### src/rtl/regfile_2r1w.sv
// Two-read / one-write integer register file with write-through bypass and x0 tied to zero.
// Storage is cleared by a post-reset sweep; define REGFILE_DBG_EN to add a read-only debug port.
module regfile_2r1w #(
    parameter int DATA_W   = 32,
    parameter int ADDR_W   = 5,
    parameter int NUM_REGS = 32
) (
    input  logic              clk,
    input  logic              rst_i,
    input  logic              we_i,
    input  logic [ADDR_W-1:0] waddr_i,
    input  logic [DATA_W-1:0] wdata_i,
    input  logic              re1_i,
    input  logic [ADDR_W-1:0] raddr1_i,
    output logic [DATA_W-1:0] rdata1_o,
    input  logic              re2_i,
    input  logic [ADDR_W-1:0] raddr2_i,
    output logic [DATA_W-1:0] rdata2_o,
`ifdef REGFILE_DBG_EN
    input  logic [ADDR_W-1:0] dbg_raddr_i,
    output logic [DATA_W-1:0] dbg_rdata_o,
`endif
    output logic              ready_o
);

    typedef enum logic {
        ST_INIT = 1'b0,
        ST_RUN  = 1'b1
    } state_t;

    localparam logic [ADDR_W-1:0] LAST_IDX = ADDR_W'(NUM_REGS - 1);

    state_t            state_q, state_d;
    logic [ADDR_W-1:0] clr_ptr_q, clr_ptr_d;

    logic [DATA_W-1:0] mem [NUM_REGS];
    logic              mem_we;
    logic [ADDR_W-1:0] mem_waddr;
    logic [DATA_W-1:0] mem_wdata;

    // The sweep owns the single write port during INIT, so WB writes are dropped there.
    always_comb begin
        state_d   = state_q;
        clr_ptr_d = clr_ptr_q;
        mem_we    = 1'b0;
        mem_waddr = waddr_i;
        mem_wdata = wdata_i;
        if (state_q == ST_INIT) begin
            mem_we    = 1'b1;
            mem_waddr = clr_ptr_q;
            mem_wdata = '0;
            if (clr_ptr_q == LAST_IDX) begin
                state_d = ST_RUN;
            end else begin
                clr_ptr_d = clr_ptr_q + ADDR_W'(1);
            end
        end else begin
            mem_we = we_i && (waddr_i != '0);
        end
    end

    always_ff @(posedge clk or negedge rst_i) begin
        if (!rst_i) begin
            state_q   <= ST_INIT;
            clr_ptr_q <= ADDR_W'(1);
        end else begin
            state_q   <= state_d;
            clr_ptr_q <= clr_ptr_d;
        end
    end

    always_ff @(posedge clk) begin
        if (mem_we) begin
            mem[mem_waddr] <= mem_wdata;
        end
    end

    function automatic logic [DATA_W-1:0] read_port(
        input logic              re,
        input logic [ADDR_W-1:0] raddr
    );
        logic [DATA_W-1:0] val;
        val = '0;
        if (state_q == ST_RUN && re && raddr != '0) begin
            if (we_i && waddr_i == raddr) begin
                val = wdata_i;
            end else begin
                val = mem[raddr];
            end
        end
        return val;
    endfunction

    assign rdata1_o = read_port(re1_i, raddr1_i);
    assign rdata2_o = read_port(re2_i, raddr2_i);
    assign ready_o  = (state_q == ST_RUN);

`ifdef REGFILE_DBG_EN
    // Debug view shows committed array contents only; no bypass of the in-flight write.
    assign dbg_rdata_o = (state_q == ST_RUN && dbg_raddr_i != '0) ? mem[dbg_raddr_i] : '0;
`endif

endmodule

### config.mk
export PLATFORM = asap7
export DESIGN_NAME = regfile_2r1w
export DESIGN_NICKNAME = d
export VERILOG_FILES = /design/src/rtl/regfile_2r1w.sv
export SDC_FILE = /design/constraint.sdc
export NUM_CORES = 1
export LEC_CHECK = 0
export BUFFER_PORTS_ARGS = -buffer_cell BUFx2_ASAP7_75t_R
export CAP_MARGIN = 40
export CORE_MARGIN = 1.5
export CORE_UTILIZATION = 63
export CORNER = WC
export CTS_CLUSTER_DIAMETER = 10
export CTS_CLUSTER_SIZE = 30
export DETAILED_ROUTE_END_ITERATION = 6
export GPL_ROUTABILITY_DRIVEN = 0
export PLACE_DENSITY = 0.92
export SYNTH_ARGS = -nofsm -noshare
export SYNTH_HDL_FRONTEND = slang
export SYNTH_SLANG_ARGS = --single-unit
### constraint.sdc
# times in ps, capacitances in fF
create_clock -name clk -period 620 [get_ports clk]
set_input_delay 31 -clock clk [delete_from_list [all_inputs] [get_ports clk]]
set_output_delay 31 -clock clk [all_outputs]
set_load 2 [all_outputs]
### asap7_excerpts/config.mk
# From asap7/config.mk (excerpt)
# A value set with ?= is a default, which the design's own settings replace.
export DONT_USE_CELLS          = *x1p*_ASAP7* *xp*_ASAP7*
export DONT_USE_CELLS          += SDF* ICG*
export MIN_ROUTING_LAYER       ?= M2
export MIN_CLK_ROUTING_LAYER   ?= M4
export MAX_ROUTING_LAYER       ?= M7
### asap7_excerpts/tech.lef
# From asap7/lef/asap7_tech_1x_201209.lef (excerpt)
LAYER M2
  TYPE ROUTING ;
  DIRECTION HORIZONTAL ;
  WIDTH 0.018 ;
  PITCH 0.045 0.036 ;
END M2
LAYER M3
  TYPE ROUTING ;
  DIRECTION VERTICAL ;
  PITCH 0.036 ;
  WIDTH 0.018 ;
END M3
LAYER M4
  TYPE ROUTING ;
  DIRECTION HORIZONTAL ;
  PITCH 0.048 ;
  WIDTH 0.024 ;
END M4
LAYER M5
  TYPE ROUTING ;
  DIRECTION VERTICAL ;
  PITCH 0.048 ;
  WIDTH 0.024 ;
END M5
LAYER M6
  TYPE ROUTING ;
  DIRECTION HORIZONTAL ;
  PITCH 0.064 ;
  WIDTH 0.032 ;
END M6
LAYER M7
  TYPE ROUTING ;
  DIRECTION VERTICAL ;
  PITCH 0.064 ;
  WIDTH 0.032 ;
  TYPE ROUTING ;
  DIRECTION VERTICAL ;
END M7
# From asap7/lef/asap7sc7p5t_28_R_1x_220121a.lef (excerpt)
SITE asap7sc7p5t
  CLASS CORE ;
  SIZE 0.054 BY 0.270 ;
END asap7sc7p5t
### asap7_excerpts/setRC.tcl
# From asap7/setRC.tcl (excerpt)
# Resistance in kohm and capacitance in fF, per um of wire. Final timing uses extracted values instead.
set_layer_rc -layer M2 -resistance 4.62311E-02 -capacitance 1.84542E-01
set_layer_rc -layer M3 -resistance 3.63251E-02 -capacitance 1.53955E-01
set_layer_rc -layer M4 -resistance 2.03083E-02 -capacitance 1.89434E-01
set_layer_rc -layer M5 -resistance 1.93005E-02 -capacitance 1.71593E-01
set_layer_rc -layer M6 -resistance 1.18619E-02 -capacitance 1.76146E-01
set_layer_rc -layer M7 -resistance 1.25311E-02 -capacitance 1.47030E-01
set_wire_rc -signal -resistance 3.23151E-02 -capacitance 1.73323E-01
set_wire_rc -clock -resistance 5.13971E-02 -capacitance 1.44549E-01
### asap7_excerpts/cells.lib
/* Excerpt of the cell library that the flow read, with its values unchanged. Cells: for some kinds
   of gate, the type with the most total area after synthesis of the first run. It also covers part
   of the worst setup path after layout of the first run. Delay tables are given for some arcs of
   that path. Of an arc's conditions, only those that set its delay on the path are kept. Units and
   nominal conditions, the same in each file, are given once. Everything else is left out. */
/* asap7/lib/NLDM/asap7sc7p5t_AO_RVT_SS_nldm_211120.lib.gz */
library (asap7sc7p5t_AO_RVT_SS_nldm_211120) {
  delay_model : table_lookup;
  capacitive_load_unit (1,ff);
  leakage_power_unit : "1pW";
  time_unit : "1ps";
  voltage_unit : "1V";
  nom_temperature : 100;
  nom_voltage : 0.63;
  operating_conditions (PVT_0P63V_100C) {
    process : 1;
    temperature : 100;
    voltage : 0.63;
  }
  lu_table_template (delay_template_7x7_x1) {
    variable_1 : input_net_transition;
    variable_2 : total_output_net_capacitance;
  }
  cell (AO21x1_ASAP7_75t_R) {
    area : 0.08748;
    leakage_power () {
      value : 1595.57;
    }
    pin (Y) {
      direction : output;
      function : "(A1 * A2) + (B)";
    }
    pin (A1) {
      direction : input;
      capacitance : 0.514506;
    }
    pin (A2) {
      direction : input;
      capacitance : 0.528252;
    }
    pin (B) {
      direction : input;
      capacitance : 0.529141;
    }
  }
  cell (AO221x1_ASAP7_75t_R) {
    area : 0.1458;
    pin (Y) {
      direction : output;
      function : "(A1 * A2) + (B1 * B2) + (C)";
      timing () {
        related_pin : "C";
        timing_sense : positive_unate;
        timing_type : combinational;
        when : "(A1 * !A2 * !B1 * !B2)";
        cell_rise (delay_template_7x7_x1) {
          index_1 ("5, 10, 20, 40, 80, 160, 320");
          index_2 ("0.72, 1.44, 2.88, 5.76, 11.52, 23.04, 46.08");
          values ( \
            "25.1468, 30.2978, 39.8613, 58.454, 95.3498, 168.973, 316.118", \
            "27.0407, 32.1572, 41.822, 60.3533, 97.2722, 170.884, 318.068", \
            "30.7377, 35.8764, 45.4425, 64.0635, 100.986, 174.617, 321.755", \
            "37.6827, 42.827, 52.3969, 71.0287, 107.971, 181.635, 328.77", \
            "48.2371, 53.541, 63.1745, 81.8412, 118.787, 192.457, 339.618", \
            "63.0034, 68.6366, 78.4286, 97.139, 134.197, 207.925, 355.056", \
            "83.3925, 89.7139, 99.9819, 118.789, 155.759, 229.613, 376.769" \
          );
        }
      }
    }
    pin (A1) {
      direction : input;
      capacitance : 0.437155;
    }
    pin (A2) {
      direction : input;
      capacitance : 0.404668;
    }
    pin (B1) {
      direction : input;
      capacitance : 0.483656;
    }
    pin (B2) {
      direction : input;
      capacitance : 0.451061;
    }
    pin (C) {
      direction : input;
      capacitance : 0.447895;
    }
  }
}
/* asap7/lib/NLDM/asap7sc7p5t_INVBUF_RVT_SS_nldm_220122.lib.gz */
library (asap7sc7p5t_INVBUF_RVT_SS_nldm_211120) {
  lu_table_template (delay_template_7x7_x1) {
    variable_1 : input_net_transition;
    variable_2 : total_output_net_capacitance;
  }
  cell (INVx4_ASAP7_75t_R) {
    area : 0.08748;
    pin (Y) {
      direction : output;
      function : "!A";
      timing () {
        related_pin : "A";
        timing_sense : negative_unate;
        timing_type : combinational;
        cell_rise (delay_template_7x7_x1) {
          index_1 ("5, 10, 20, 40, 80, 160, 320");
          index_2 ("2.88, 5.76, 11.52, 23.04, 46.08, 92.16, 184.32");
          values ( \
            "9.30112, 14.0842, 23.317, 41.8386, 78.8539, 152.86, 300.86", \
            "11.1185, 15.8046, 25.1258, 43.6477, 80.6309, 154.612, 302.613", \
            "14.5135, 19.4828, 28.7898, 47.4417, 84.4313, 158.437, 306.26", \
            "19.2144, 26.0585, 36.3191, 54.8211, 92.11, 166.13, 314.061", \
            "25.3503, 34.9555, 49.2317, 70.1159, 106.984, 180.638, 328.333", \
            "33.1468, 46.2314, 66.203, 95.5096, 137.691, 211.106, 358.591", \
            "42.8763, 61.0605, 88.4635, 128.598, 187.184, 272.361, 420.526" \
          );
        }
      }
    }
    pin (A) {
      direction : input;
      capacitance : 2.17094;
    }
  }
}
/* asap7/lib/NLDM/asap7sc7p5t_OA_RVT_SS_nldm_211120.lib.gz */
library (asap7sc7p5t_OA_RVT_SS_nldm_211120) {
  cell (OA21x2_ASAP7_75t_R) {
    area : 0.10206;
    leakage_power () {
      value : 2495.68;
    }
    pin (Y) {
      direction : output;
      function : "(A1 * B) + (A2 * B)";
    }
    pin (A1) {
      direction : input;
      capacitance : 0.513005;
    }
    pin (A2) {
      direction : input;
      capacitance : 0.542924;
    }
    pin (B) {
      direction : input;
      capacitance : 0.531608;
    }
  }
}
/* asap7/lib/NLDM/asap7sc7p5t_SEQ_RVT_SS_nldm_220123.lib */
library (asap7sc7p5t_SEQ_RVT_SS_nldm_220123) {
  cell (DFFHQNx1_ASAP7_75t_R) {
    area : 0.2916;
    leakage_power () {
      value : 3148.24;
    }
    pin (QN) {
      direction : output;
      function : "IQN";
    }
    pin (CLK) {
      direction : input;
      capacitance : 0.446638;
    }
    pin (D) {
      direction : input;
      capacitance : 0.524726;
    }
    ff (IQN,IQNN) {
      clocked_on : "CLK";
      next_state : "!D";
    }
  }
}
/* asap7/lib/NLDM/asap7sc7p5t_SIMPLE_RVT_SS_nldm_211120.lib.gz */
library (asap7sc7p5t_SIMPLE_RVT_SS_nldm_211120) {
  lu_table_template (delay_template_7x7_x1) {
    variable_1 : input_net_transition;
    variable_2 : total_output_net_capacitance;
  }
  cell (AND2x2_ASAP7_75t_R) {
    area : 0.08748;
    leakage_power () {
      value : 2258.46;
    }
    pin (Y) {
      direction : output;
      function : "(A * B)";
    }
    pin (A) {
      direction : input;
      capacitance : 0.447496;
    }
    pin (B) {
      direction : input;
      capacitance : 0.490388;
    }
  }
  cell (NAND2x1_ASAP7_75t_R) {
    area : 0.08748;
    leakage_power () {
      value : 1019.9;
    }
    pin (Y) {
      direction : output;
      function : "(!A) + (!B)";
    }
    pin (A) {
      direction : input;
      capacitance : 0.924899;
    }
    pin (B) {
      direction : input;
      capacitance : 0.924444;
    }
  }
  cell (OR3x1_ASAP7_75t_R) {
    area : 0.08748;
    pin (Y) {
      direction : output;
      function : "(A) + (B) + (C)";
      timing () {
        related_pin : "C";
        timing_sense : positive_unate;
        timing_type : combinational;
        cell_fall (delay_template_7x7_x1) {
          index_1 ("5, 10, 20, 40, 80, 160, 320");
          index_2 ("0.72, 1.44, 2.88, 5.76, 11.52, 23.04, 46.08");
          values ( \
            "43.1336, 48.6578, 57.6897, 73.1781, 101.795, 157.706, 269.092", \
            "44.2832, 49.8127, 58.8612, 74.3498, 102.966, 158.86, 270.26", \
            "46.2898, 51.8108, 60.8392, 76.32, 104.954, 160.882, 272.265", \
            "49.9615, 55.4759, 64.4735, 79.9924, 108.598, 164.506, 275.89", \
            "55.8616, 61.5917, 70.8082, 86.4769, 115.17, 171.063, 282.463", \
            "63.9555, 70.0792, 79.7669, 95.8531, 124.937, 181.136, 292.48", \
            "75.9836, 82.5547, 92.858, 109.67, 139.301, 195.703, 307.468" \
          );
        }
      }
    }
    pin (A) {
      direction : input;
      capacitance : 0.549179;
    }
    pin (B) {
      direction : input;
      capacitance : 0.510903;
    }
    pin (C) {
      direction : input;
      capacitance : 0.511424;
    }
  }
}
The excerpt's cells in the synthesized netlist of the first run
Cells by type: DFFHQNx1 (number 1024, area 298.598 um^2); OA21x2 (number 997, area 101.754 um^2); AO21x1 (number 1024, area 89.580 um^2); NAND2x1 (number 1000, area 87.480 um^2); AND2x2 (number 971, area 84.943 um^2); AO221x1 (number 128, area 18.662 um^2); OR3x1 (number 200, area 17.496 um^2); types not in the excerpt (24) (number 1512, area 156.604 um^2); total (number 6856, area 855.117 um^2).

Slew, load and delay along the final worst setup path of the first run
Extracted parasitics: loads include the wires, and delays are computed at the effective capacitance, not at the whole load.

Path kind: reg2out. Launch clock arrival: 154.6 ps.

Arcs: DFFASRHQNx1 (arc CLK -> QN, edge in and out rise -> fall, wire delay to the input 0.0 ps, slew at the input 37.4 ps, fanout 2, load capacitance 2.83 fF, cell delay 114.9 ps); INVx4 (arc A -> Y, edge in and out fall -> rise, wire delay to the input 0.2 ps, slew at the input 59.8 ps, fanout 4, load capacitance 5.86 fF, cell delay 30.2 ps); NAND3x1 (arc A -> Y, edge in and out rise -> fall, wire delay to the input 0.6 ps, slew at the input 37.5 ps, fanout 2, load capacitance 1.27 fF, cell delay 20.9 ps); OR3x1 (arc C -> Y, edge in and out fall -> fall, wire delay to the input 0.1 ps, slew at the input 24.8 ps, fanout 2, load capacitance 1.26 fF, cell delay 51.3 ps); BUFx5 (arc A -> Y, edge in and out fall -> fall, wire delay to the input 0.1 ps, slew at the input 24.3 ps, fanout 22, load capacitance 40.54 fF, cell delay 76.8 ps); AOI21x1 (arc B -> Y, edge in and out fall -> rise, wire delay to the input 5.6 ps, slew at the input 103.0 ps, fanout 1, load capacitance 2.52 fF, cell delay 51.8 ps); AO221x1 (arc C -> Y, edge in and out rise -> rise, wire delay to the input 0.7 ps, slew at the input 66.6 ps, fanout 1, load capacitance 1.23 fF, cell delay 48.3 ps); BUFx2 (arc A -> Y, edge in and out rise -> rise, wire delay to the input 0.2 ps, slew at the input 29.5 ps, fanout 1, load capacitance 3.83 fF, cell delay 40.9 ps).

Arrival time: 598.7 ps. Data required time: 589.0 ps. Slack: -9.7 ps.

==> impl_metrics.tcl, run 1 <==
set metrics [dict create \
    routed_via_density 9.40 \
    m4WireLength_mm 4.48 \
    grt_first_pass_wirelength_mm 32.9 \
    cts_made_buffers 43 \
    rows 136 \
    async_flop_share_pct 0.583 \
    rsz0062_at_grt "true" \
    first_pass_iters 6 \
    drc 0 \
    violations "negative setup slack" \
    final_cell_mix "AO21x1 (1024), DFFHQNx1 (1024), NAND2x1 (1000), OA21x2 (997), AND2x2 (971)" \
    total_power_w 0.00409 \
    crit_path_cell_trace "INVx4 -> NAND3x1 -> OR3x1 -> BUFx5 -> AOI21x1 -> AO221x1 -> BUFx2" \
    ys.flop_type "DFFHQNx1" \
    critPathSlowestCell "DFFASRHQNx1" \
    p_leak_nw 10000 \
    routed-via-count 64900 \
    m2_length_mm 6.22 \
    m3_length_mm 10.9 \
    ir_drop_mv 2.57 \
    post_drt_wl_per_cell_um 3.27 \
    pin_count 117 \
    max_stage_delay_ps 115 \
    cts.sinks 1030 \
    reg2reg_depth 9 \
    worst_pin_slew_ps 268 \
    clock_latency_ps 155 \
    post_dp_cell_area_um2 836 \
    timing.rr.start "ready_o" \
    grtUsageTotal_pct 16.4 \
    status "finished with violations" \
    critPathMaxFanout 22 \
    cts_max_level 2 \
    initial_core_util_pct 63.2 \
    design_area_um2 855 \
    synth_area_per_cell_um2 0.125 \
    fmax_mhz 1590 \
    reg2reg_slack_ps 2 \
    cts_tree "done" \
    diodes 0 \
    crit_cells 7 \
    slew_headroom_pct 16.2 \
    slew_violations 0 \
    period_minus_slack_ps 630 \
    syn_area_um2 855 \
    cts_buffer_depth 3 \
    whs_ps 6.27 \
    drive_above_1_share_pct 39.4 \
    drt_wl_total_mm 22.5 \
    ys_warn_count 1 \
    dpl.hpwl_mm 13.7 \
    cp-start-kind "flip-flop" \
    p_per_area_nw_per_um2 4780 \
    min_period_over_period_pct 102 \
    fp.dieH_um 39.8 \
    cp.arrival_ps 599 \
    synth_seq_area_share_pct 35.2 \
    hold_viol 0 \
    hp-class "input port to flip-flop" \
    skew_ps 18.7 \
    critPathRequiredTime_ps 589 \
    startpoint "ready_o" \
    detail-route-antenna-nets 0 \
    nets 6593 \
    core_area_um2 1350 \
    path_class "flip-flop to output pin" \
    overflow 0 \
    grt_max_degree 78 \
    setup-violations-final 14 \
    fin_ws_ps -9.74 \
    clkTransAtPathRegs_ps 37 \
    ctsRootBufferMaster "BUFx8" \
    crit_end "rdata2_o[5]" \
    cp.buffers_inverters 3 \
    syn2layout_area_growth_pct 0.0324 \
    worstSetupEndpointType "output pin" \
    dp_slack_ps 58.5 \
    synth_cells 6856 \
    design.die.area_um2 1590 \
    max_cap_violations 0 \
    grt_pass1_vias 56900 \
    ys_types 31 \
    die_w_um 39.8 \
    regToRegEndpoint "mem[10][26]" \
    synth-seq-cells 1030 \
    numPortBuffers 116 \
    dr.first_iter.drc_count 2018 \
    path_delay_family "buffers and inverters" \
]
[worst reg2reg max path, stage by stage (launching register included)]
cell	delay, ps
DFFASRHQNx1	115
INVx4	30
BUFx2	44
AND3x1	47
AOI21x1	37
BUFx2	63
OR4x1	73
BUFx3	79
NAND2x1	58
OA21x2	38
[sequential cells by signal (all words and copies together), names as in the netlist]
register and cells:
mem 1024, clr_ptr_q 5, ready_o 1
[logic make-up after synthesis]
family | after synthesis | share of synthesized area (%)
simple gates | 2351 | 24.1
flops | 1030 | 35.2
compound gates | 2732 | 33.1
buf+inv | 732 | 7.35
xor+xnor | 10 | 0.188
other cells | 1 | 0.00512
[synth_stat cells, types with 2 or more instances]
library cell     n  area share, %
BUFx12f         30           0.92
AND3x1           6          0.061
INVx1           15          0.077
AO221x1        128            2.2
AO22x1         357            5.5
NAND2x1       1000             10
BUFx6f          15           0.26
DFFASRHQNx1      6           0.27
NAND3x1          2          0.038
INVx2            2          0.014
OR2x2           93           0.95
AO21x1        1024             10
OAI21x1         66           0.90
OR3x1          200            2.0
BUFx2          532            4.5
BUFx4f          41           0.56
OA21x2         997             12
NOR2x1          38           0.39
AND4x1           5          0.060
AOI21x1         67           0.91
OR5x1            3          0.041
OR4x1           32           0.38
XNOR2x2         10           0.19
DFFHQNx1      1024             35
BUFx3           96           0.98
AND2x2         971            9.9
OA211x2         92            1.3
[worst min path at each step]
stage	to	slack, ps	depth (start not counted)	startpoint
final	mem[12][30]	6	3	wdata_i[30]
after global routing	mem[25][21]	0.8	3	wdata_i[21]
after CTS	mem[25][0]	3	3	wdata_i[0]
after detailed placement	clr_ptr_q[3]	32	1	rst_i
after global placement	clr_ptr_q[3]	31	1	rst_i
after floorplan	clr_ptr_q[0]	-12	0	rst_i
[stage by stage]
step                      TNS [ps]  util, %  cells
after floorplan                  0        -   6861
after global placement           0     61.8   6828
after detailed placement         0     61.8   6828
after CTS                        0     63.2   6902
after global routing          -148     63.3   6903
final                        -35.7     63.3   6903
[area by class of cell]
| cell class | instances | area [um^2] |
|---|---|---|
| fillers | 6289 | 497 |
| multi-input cells | 5093 | 491 |
| clock inverters | 9 | 2.36 |
| clock buffers | 57 | 15.9 |
| well taps | 341 | 9.94 |
| flip-flops and latches | 1030 | 301 |
| repair buffers | 349 | 33.5 |
| tie cells | 6 | 0.262 |
| inverters | 18 | 1.12 |
[per-layer routing]
layer | global-route usage (%) | share of wire [%] | vias to the layer above
M5 | 4.07 | 4.2 | 35
M3 | 33.9 | 48 | 6740
M6 | 0.00388 | 0.14 | 0
M2 | 36.6 | 28 | 34300
M4 | 5.38 | 20 | 797
M1 | - | - | 22900
M7 | 0 | 0 | -
[timing repair]
action                                  CTS  global route
endpoints found under the setup margin   64            77
hold endpoints to repair                  6             5
pin swaps                                 0             0
setup buffers                             3             0
gates resized for setup                   9            24
hold buffers                              6             1
[power by group]
group          total (W)  leakage [nW]  switching (W)  internal, W
registers        0.00204          2910       0.000186      0.00185
logic            0.00109          6750       0.000421     0.000665
clock network   0.000959           366       0.000521     0.000437
total            0.00409         10000        0.00113      0.00295
(Power assumes the default switching activity.)
==> inputs of run 2 (changes only) <==
==> constraint.sdc (replaced) <==
# times in ps, capacitances in fF
create_clock -name clk -period 720 [get_ports clk]
set_input_delay 36 -clock clk [delete_from_list [all_inputs] [get_ports clk]]
set_output_delay 36 -clock clk [all_outputs]
set_load 2 [all_outputs]
==> impl_metrics.tcl, run 2 (synthesis gave the netlist of run 1 again) <==
set metrics [dict create \
    post_dp_cell_area_um2 828 \
    crit_end "rdata2_o[21]" \
    hold_viol 0 \
    reg2reg_slack_ps 74 \
    cp-start-kind "flip-flop" \
    path_delay_family "buffers and inverters" \
    cts.sinks 1030 \
    fin_ws_ps 35.1 \
    drc 0 \
    use_m4_pct 5.28 \
    max_stage_delay_ps 111 \
    gr-max-usage-layer "M2" \
    design_area_um2 846 \
    initial_core_util_pct 63.2 \
    p_leak_nw 9810 \
    grt_first_pass_wirelength_mm 32.2 \
    critPathMaxFanout 25 \
    cts_tree "done" \
    ir_drop_mv 2.18 \
    pin_count 117 \
    skew_ps 13.6 \
    reg2reg_depth 7 \
    tns_ps 0 \
    rsz0062_at_grt "false" \
    setup-violations-final 0 \
    overflow 0 \
    clkTransAtPathRegs_ps 29 \
    drt_wl_total_mm 21.8 \
    routed-via-count 64100 \
    cts_buffer_depth 3 \
    fillers 6172 \
    routed_via_density 9.39 \
    dp.cells 6764 \
    design.die.area_um2 1590 \
    fmax_mhz 1460 \
    grt_max_degree 111 \
    detail-route-antenna-nets 0 \
    rows 136 \
    fp.dieH_um 39.8 \
    syn2layout_area_growth_pct -1.07 \
    critPathRequiredTime_ps 684 \
    grtUsageTotal_pct 15.9 \
    grt_pass1_vias 56600 \
    stdcell_count 6830 \
    max_cap_violations 0 \
    regMostFlops "mem" \
    ctsRootBufferMaster "BUFx8" \
    cts_max_level 2 \
    path_class "flip-flop to output pin" \
    nets 6525 \
    largest_reg_flops 1024 \
    dr.first_iter.drc_count 1898 \
    first_pass_iters 6 \
    numPortBuffers 116 \
    startpoint "ready_o" \
    dp_slack_ps 107 \
    dpl.hpwl_mm 12.7 \
    drive_above_1_share_pct 38.7 \
    period_minus_slack_ps 685 \
    m2_usage_pct 35.7 \
    cp.buffers_inverters 4 \
    cts_made_buffers 43 \
    post_drt_wl_per_cell_um 3.19 \
    cp.arrival_ps 649 \
    timing.rr.start "ready_o" \
    status "complete, no violations" \
    slew_violations 0 \
    final_cell_mix "AO21x1 (1024), DFFHQNx1 (1024), NAND2x1 (1000), OA21x2 (997), AND2x2 (971)" \
    grt_use_m3_pct 33.2 \
    critPathSlowestCell "DFFASRHQNx1" \
    p_per_area_nw_per_um2 4140 \
    postCtsSetupBuffers 0 \
    seq_area_um2 301 \
    multiInputGateArea_um2 491 \
    die_w_um 39.8 \
    crit_path_cell_trace "INVx3 -> NAND3x1 -> OR3x1 -> INVx3 -> BUFx2 -> AO221x1 -> BUFx2" \
    worst_pin_slew_ps 280 \
    hp-class "input port to asynchronous set/reset pin" \
    worstSetupEndpointType "output pin" \
    clock_latency_ps 148 \
    slew_headroom_pct 12.5 \
    crit_cells 7 \
    diodes 0 \
    min_period_over_period_pct 95.1 \
    regToRegEndpoint "mem[29][1]" \
    core_area_um2 1350 \
]
## run 2: cell count changes in the layout (fill, tap and decap cells not counted), moves of 2 or more
cell / previous run / this run
BUFx5: 39 / 32
CKINVDCx6p67: 0 / 2
BUFx3: 59 / 43
BUFx4f: 5 / 1
INVx6: 3 / 5
BUFx2: 180 / 174
BUFx6f: 67 / 28
## run 2: worst min path at each step
stage	from	end	slack, ps	cells past startpoint
global placement	rst_i	clr_ptr_q[3]	37	1
CTS	rst_i	ready_o	2	6
floorplan	rst_i	clr_ptr_q[0]	-7	0
global route	rst_i	clr_ptr_q[1]	1	6
detailed placement	rst_i	clr_ptr_q[3]	38	1
finish	rst_i	clr_ptr_q[2]	13	6
## run 2: repair_timing
action,4_1_cts,5_1_grt
hold buffers,5,0
setup endpoints to repair,4,0
endpoints found under the hold margin,6,0
gates resized for setup,1,0
## run 2: worst register-to-register path: cells and delay by family (launching register included)
kind,cells,stage delay [ps]
DFF,1,111
and+or+nand+nor,3,272
buffers and inverters,2,142
AOI/OAI and AO/OA,2,94
## run 2: metrics by stage
| step | util (%) | total power, W | hold slack (ps) |
|---|---|---|---|
| final | 62.6 | 0.00350 | 12.7 |
| after global routing | 62.6 | 0.00356 | 1.02 |
| after CTS | 62.6 | 0.00347 | 1.65 |
| after detailed placement | 61.2 | 0.00271 | 37.8 |
| after global placement | 61.2 | 0.00269 | 37.2 |
| after floorplan | - | 0.00261 | -6.84 |
## run 2: power by group
part	switching [W]	internal, W
Clock	0.000448	0.000362
Combinational	0.000356	0.000568
Sequential	0.000158	0.00160
## run 2: metal layers
metal / wire length [um] / share of wire [%]
M5: 694 / 3.2
M3: 10600 / 48
M7: 19 / 0.087
M4: 4360 / 20
M6: 46 / 0.21
M2: 6140 / 28
## run 2: final cells by class
class	count	share of cell area, %
clock buffer	50	1.79
sequential	1030	35.6
tie	6	0.0310
tap	341	1.18
clock inverter	11	0.300
inverter	18	0.129
multi-input combinational	5093	58.1
timing repair buffer	281	2.93
==> inputs of run 3 (changes only) <==
--- a/config.mk
+++ b/config.mk
@@ -7,7 +7,7 @@
 export LEC_CHECK = 0
 export BUFFER_PORTS_ARGS = -buffer_cell BUFx2_ASAP7_75t_R
 export CAP_MARGIN = 40
-export CORE_MARGIN = 1.5
+export CORE_MARGIN = 1.2
 export CORE_UTILIZATION = 63
 export CORNER = WC
 export CTS_CLUSTER_DIAMETER = 10
==> impl_metrics.tcl, run 3 (synthesis gave the netlist of run 1 again) <==
set metrics [dict create \
    p_leak_nw 9900 \
    syn2layout_area_growth_pct -0.539 \
    hold_viol 0 \
    design.die.area_um2 1540 \
    clock_latency_ps 153 \
    numPortBuffers 116 \
    die_w_um 39.2 \
    post_dp_cell_area_um2 831 \
    drt_wl_total_mm 22.5 \
    fmax_mhz 1420 \
    largest_reg_flops 1024 \
    cts.sinks 1030 \
    reg2reg_slack_ps 78 \
    pin_count 117 \
    grt_max_degree 104 \
    dp.cells 6778 \
    ctsRootBufferMaster "BUFx8" \
    max_cap_violations 0 \
    fp.dieH_um 39.2 \
    tns_ps 0 \
    cts_max_level 2 \
    final_cell_mix "AO21x1 (1024), DFFHQNx1 (1024), NAND2x1 (1000), OA21x2 (997), AND2x2 (971)" \
    use_m4_pct 5.00 \
    worstSetupEndpointType "output pin" \
    ir_drop_mv 2.17 \
    drive_above_1_share_pct 39.0 \
    cp-start-kind "flip-flop" \
    min_period_over_period_pct 98.1 \
    gr-max-usage-layer "M2" \
    skew_ps 18.7 \
    worst_pin_slew_ps 283 \
    overflow 0 \
    routed_via_density 9.44 \
    fillers 6177 \
    path_class "flip-flop to output pin" \
    status "complete, no violations" \
    slew_headroom_pct 11.6 \
    critPathRequiredTime_ps 684 \
    dr.first_iter.drc_count 1752 \
    cts_made_buffers 44 \
    core_area_um2 1340 \
    diodes 0 \
    stdcell_count 6853 \
    whs_ps 13.5 \
    detail-route-antenna-nets 0 \
    slew_violations 0 \
    grt_pass1_vias 56500 \
    nets 6547 \
    first_pass_iters 6 \
    critPathMaxFanout 23 \
    cts_buffer_depth 3 \
    cts_tree "done" \
    clkTransAtPathRegs_ps 33 \
    rsz0062_at_grt "true" \
    cp.arrival_ps 670 \
    p_per_area_nw_per_um2 4140 \
    grtUsageTotal_pct 16.8 \
    rows 135 \
    design_area_um2 851 \
    post_drt_wl_per_cell_um 3.29 \
    m2_usage_pct 38.0 \
    routed-via-count 64700 \
    dpl.hpwl_mm 13.2 \
    grt_use_m3_pct 34.9 \
    setup-violations-final 0 \
    period_minus_slack_ps 706 \
    regMostFlops "mem" \
    hp-class "input port to flip-flop" \
    grt_first_pass_wirelength_mm 32.7 \
    initial_core_util_pct 63.8 \
    drc 0 \
]
-- run 3: what timing repair did --
action,in CTS,in global routing
cloned,0,1
hold buffers,6,0
endpoints found under the hold margin,6,0
setup buffers,0,2
resized for setup,9,8
endpoints found under the setup margin,36,28
-- run 3: cell type report --
| cell class | count | area (um^2) | area share, % |
|---|---|---|---|
| clock inverter | 14 | 3.79 | 0.446 |
| sequential | 1030 | 301 | 35.4 |
| timing repair buffer | 301 | 28.0 | 3.29 |
| timing repair inverter | 1 | 0.0437 | 0.00514 |
| clock buffer | 52 | 15.2 | 1.79 |
| tie | 6 | 0.262 | 0.0309 |
| inverter | 18 | 1.11 | 0.130 |
| tap | 338 | 9.86 | 1.16 |
| multi-input combinational | 5093 | 491 | 57.8 |
-- run 3: worst paths after layout --
kind | endpoint | from | depth (start not counted)
worst max-delay path | rdata1_o[7] | ready_o | 8
worst min-delay path | mem[31][20] | wdata_i[20] | 3
worst max register to register | mem[28][27] | ready_o | 7
worst min register to register | mem[0][1] | mem[0][1] | 1
max in group asynchronous | clr_ptr_q[0] | rst_i | 7
min in group asynchronous | clr_ptr_q[1] | rst_i | 7
-- run 3: through the flow --
| stage | util (%) | setup slack [ps] | total power, W |
|---|---|---|---|
| 6_report | 63.5 | 13.8 | 0.00352 |
| 5_1_grt | 63.5 | 0.0860 | 0.00358 |
| 4_1_cts | 63.4 | 1.75 | 0.00349 |
| 3_5_place_dp | 62.0 | 112 | 0.00271 |
| 3_3_place_gp | 62.0 | 113 | 0.00270 |
| 2_1_floorplan | - | 230 | 0.00261 |
-- run 3: per-layer routing --
layer	up-vias	routed length, um
M1	22900	-
M2	34200	6350
M3	6821	10800
M4	766	4450
M5	34	832
M6	8	32
M7	-	27
-- run 3: where the power goes --
part / total (W) / internal (W) / switching [W]
registers: 0.00176 / 0.00160 / 0.000159
logic: 0.000937 / 0.000569 / 0.000361
clock network: 0.000825 / 0.000367 / 0.000458
-- run 3: critical path, stage by stage, from the launching register on --
cell and delay [ps]:
DFFASRHQNx1 114, INVx3 32, BUFx5 65, NAND3x1 28, OR3x1 58, BUFx2 74
AOI21x1 50, AO221x1 49, BUFx2 37
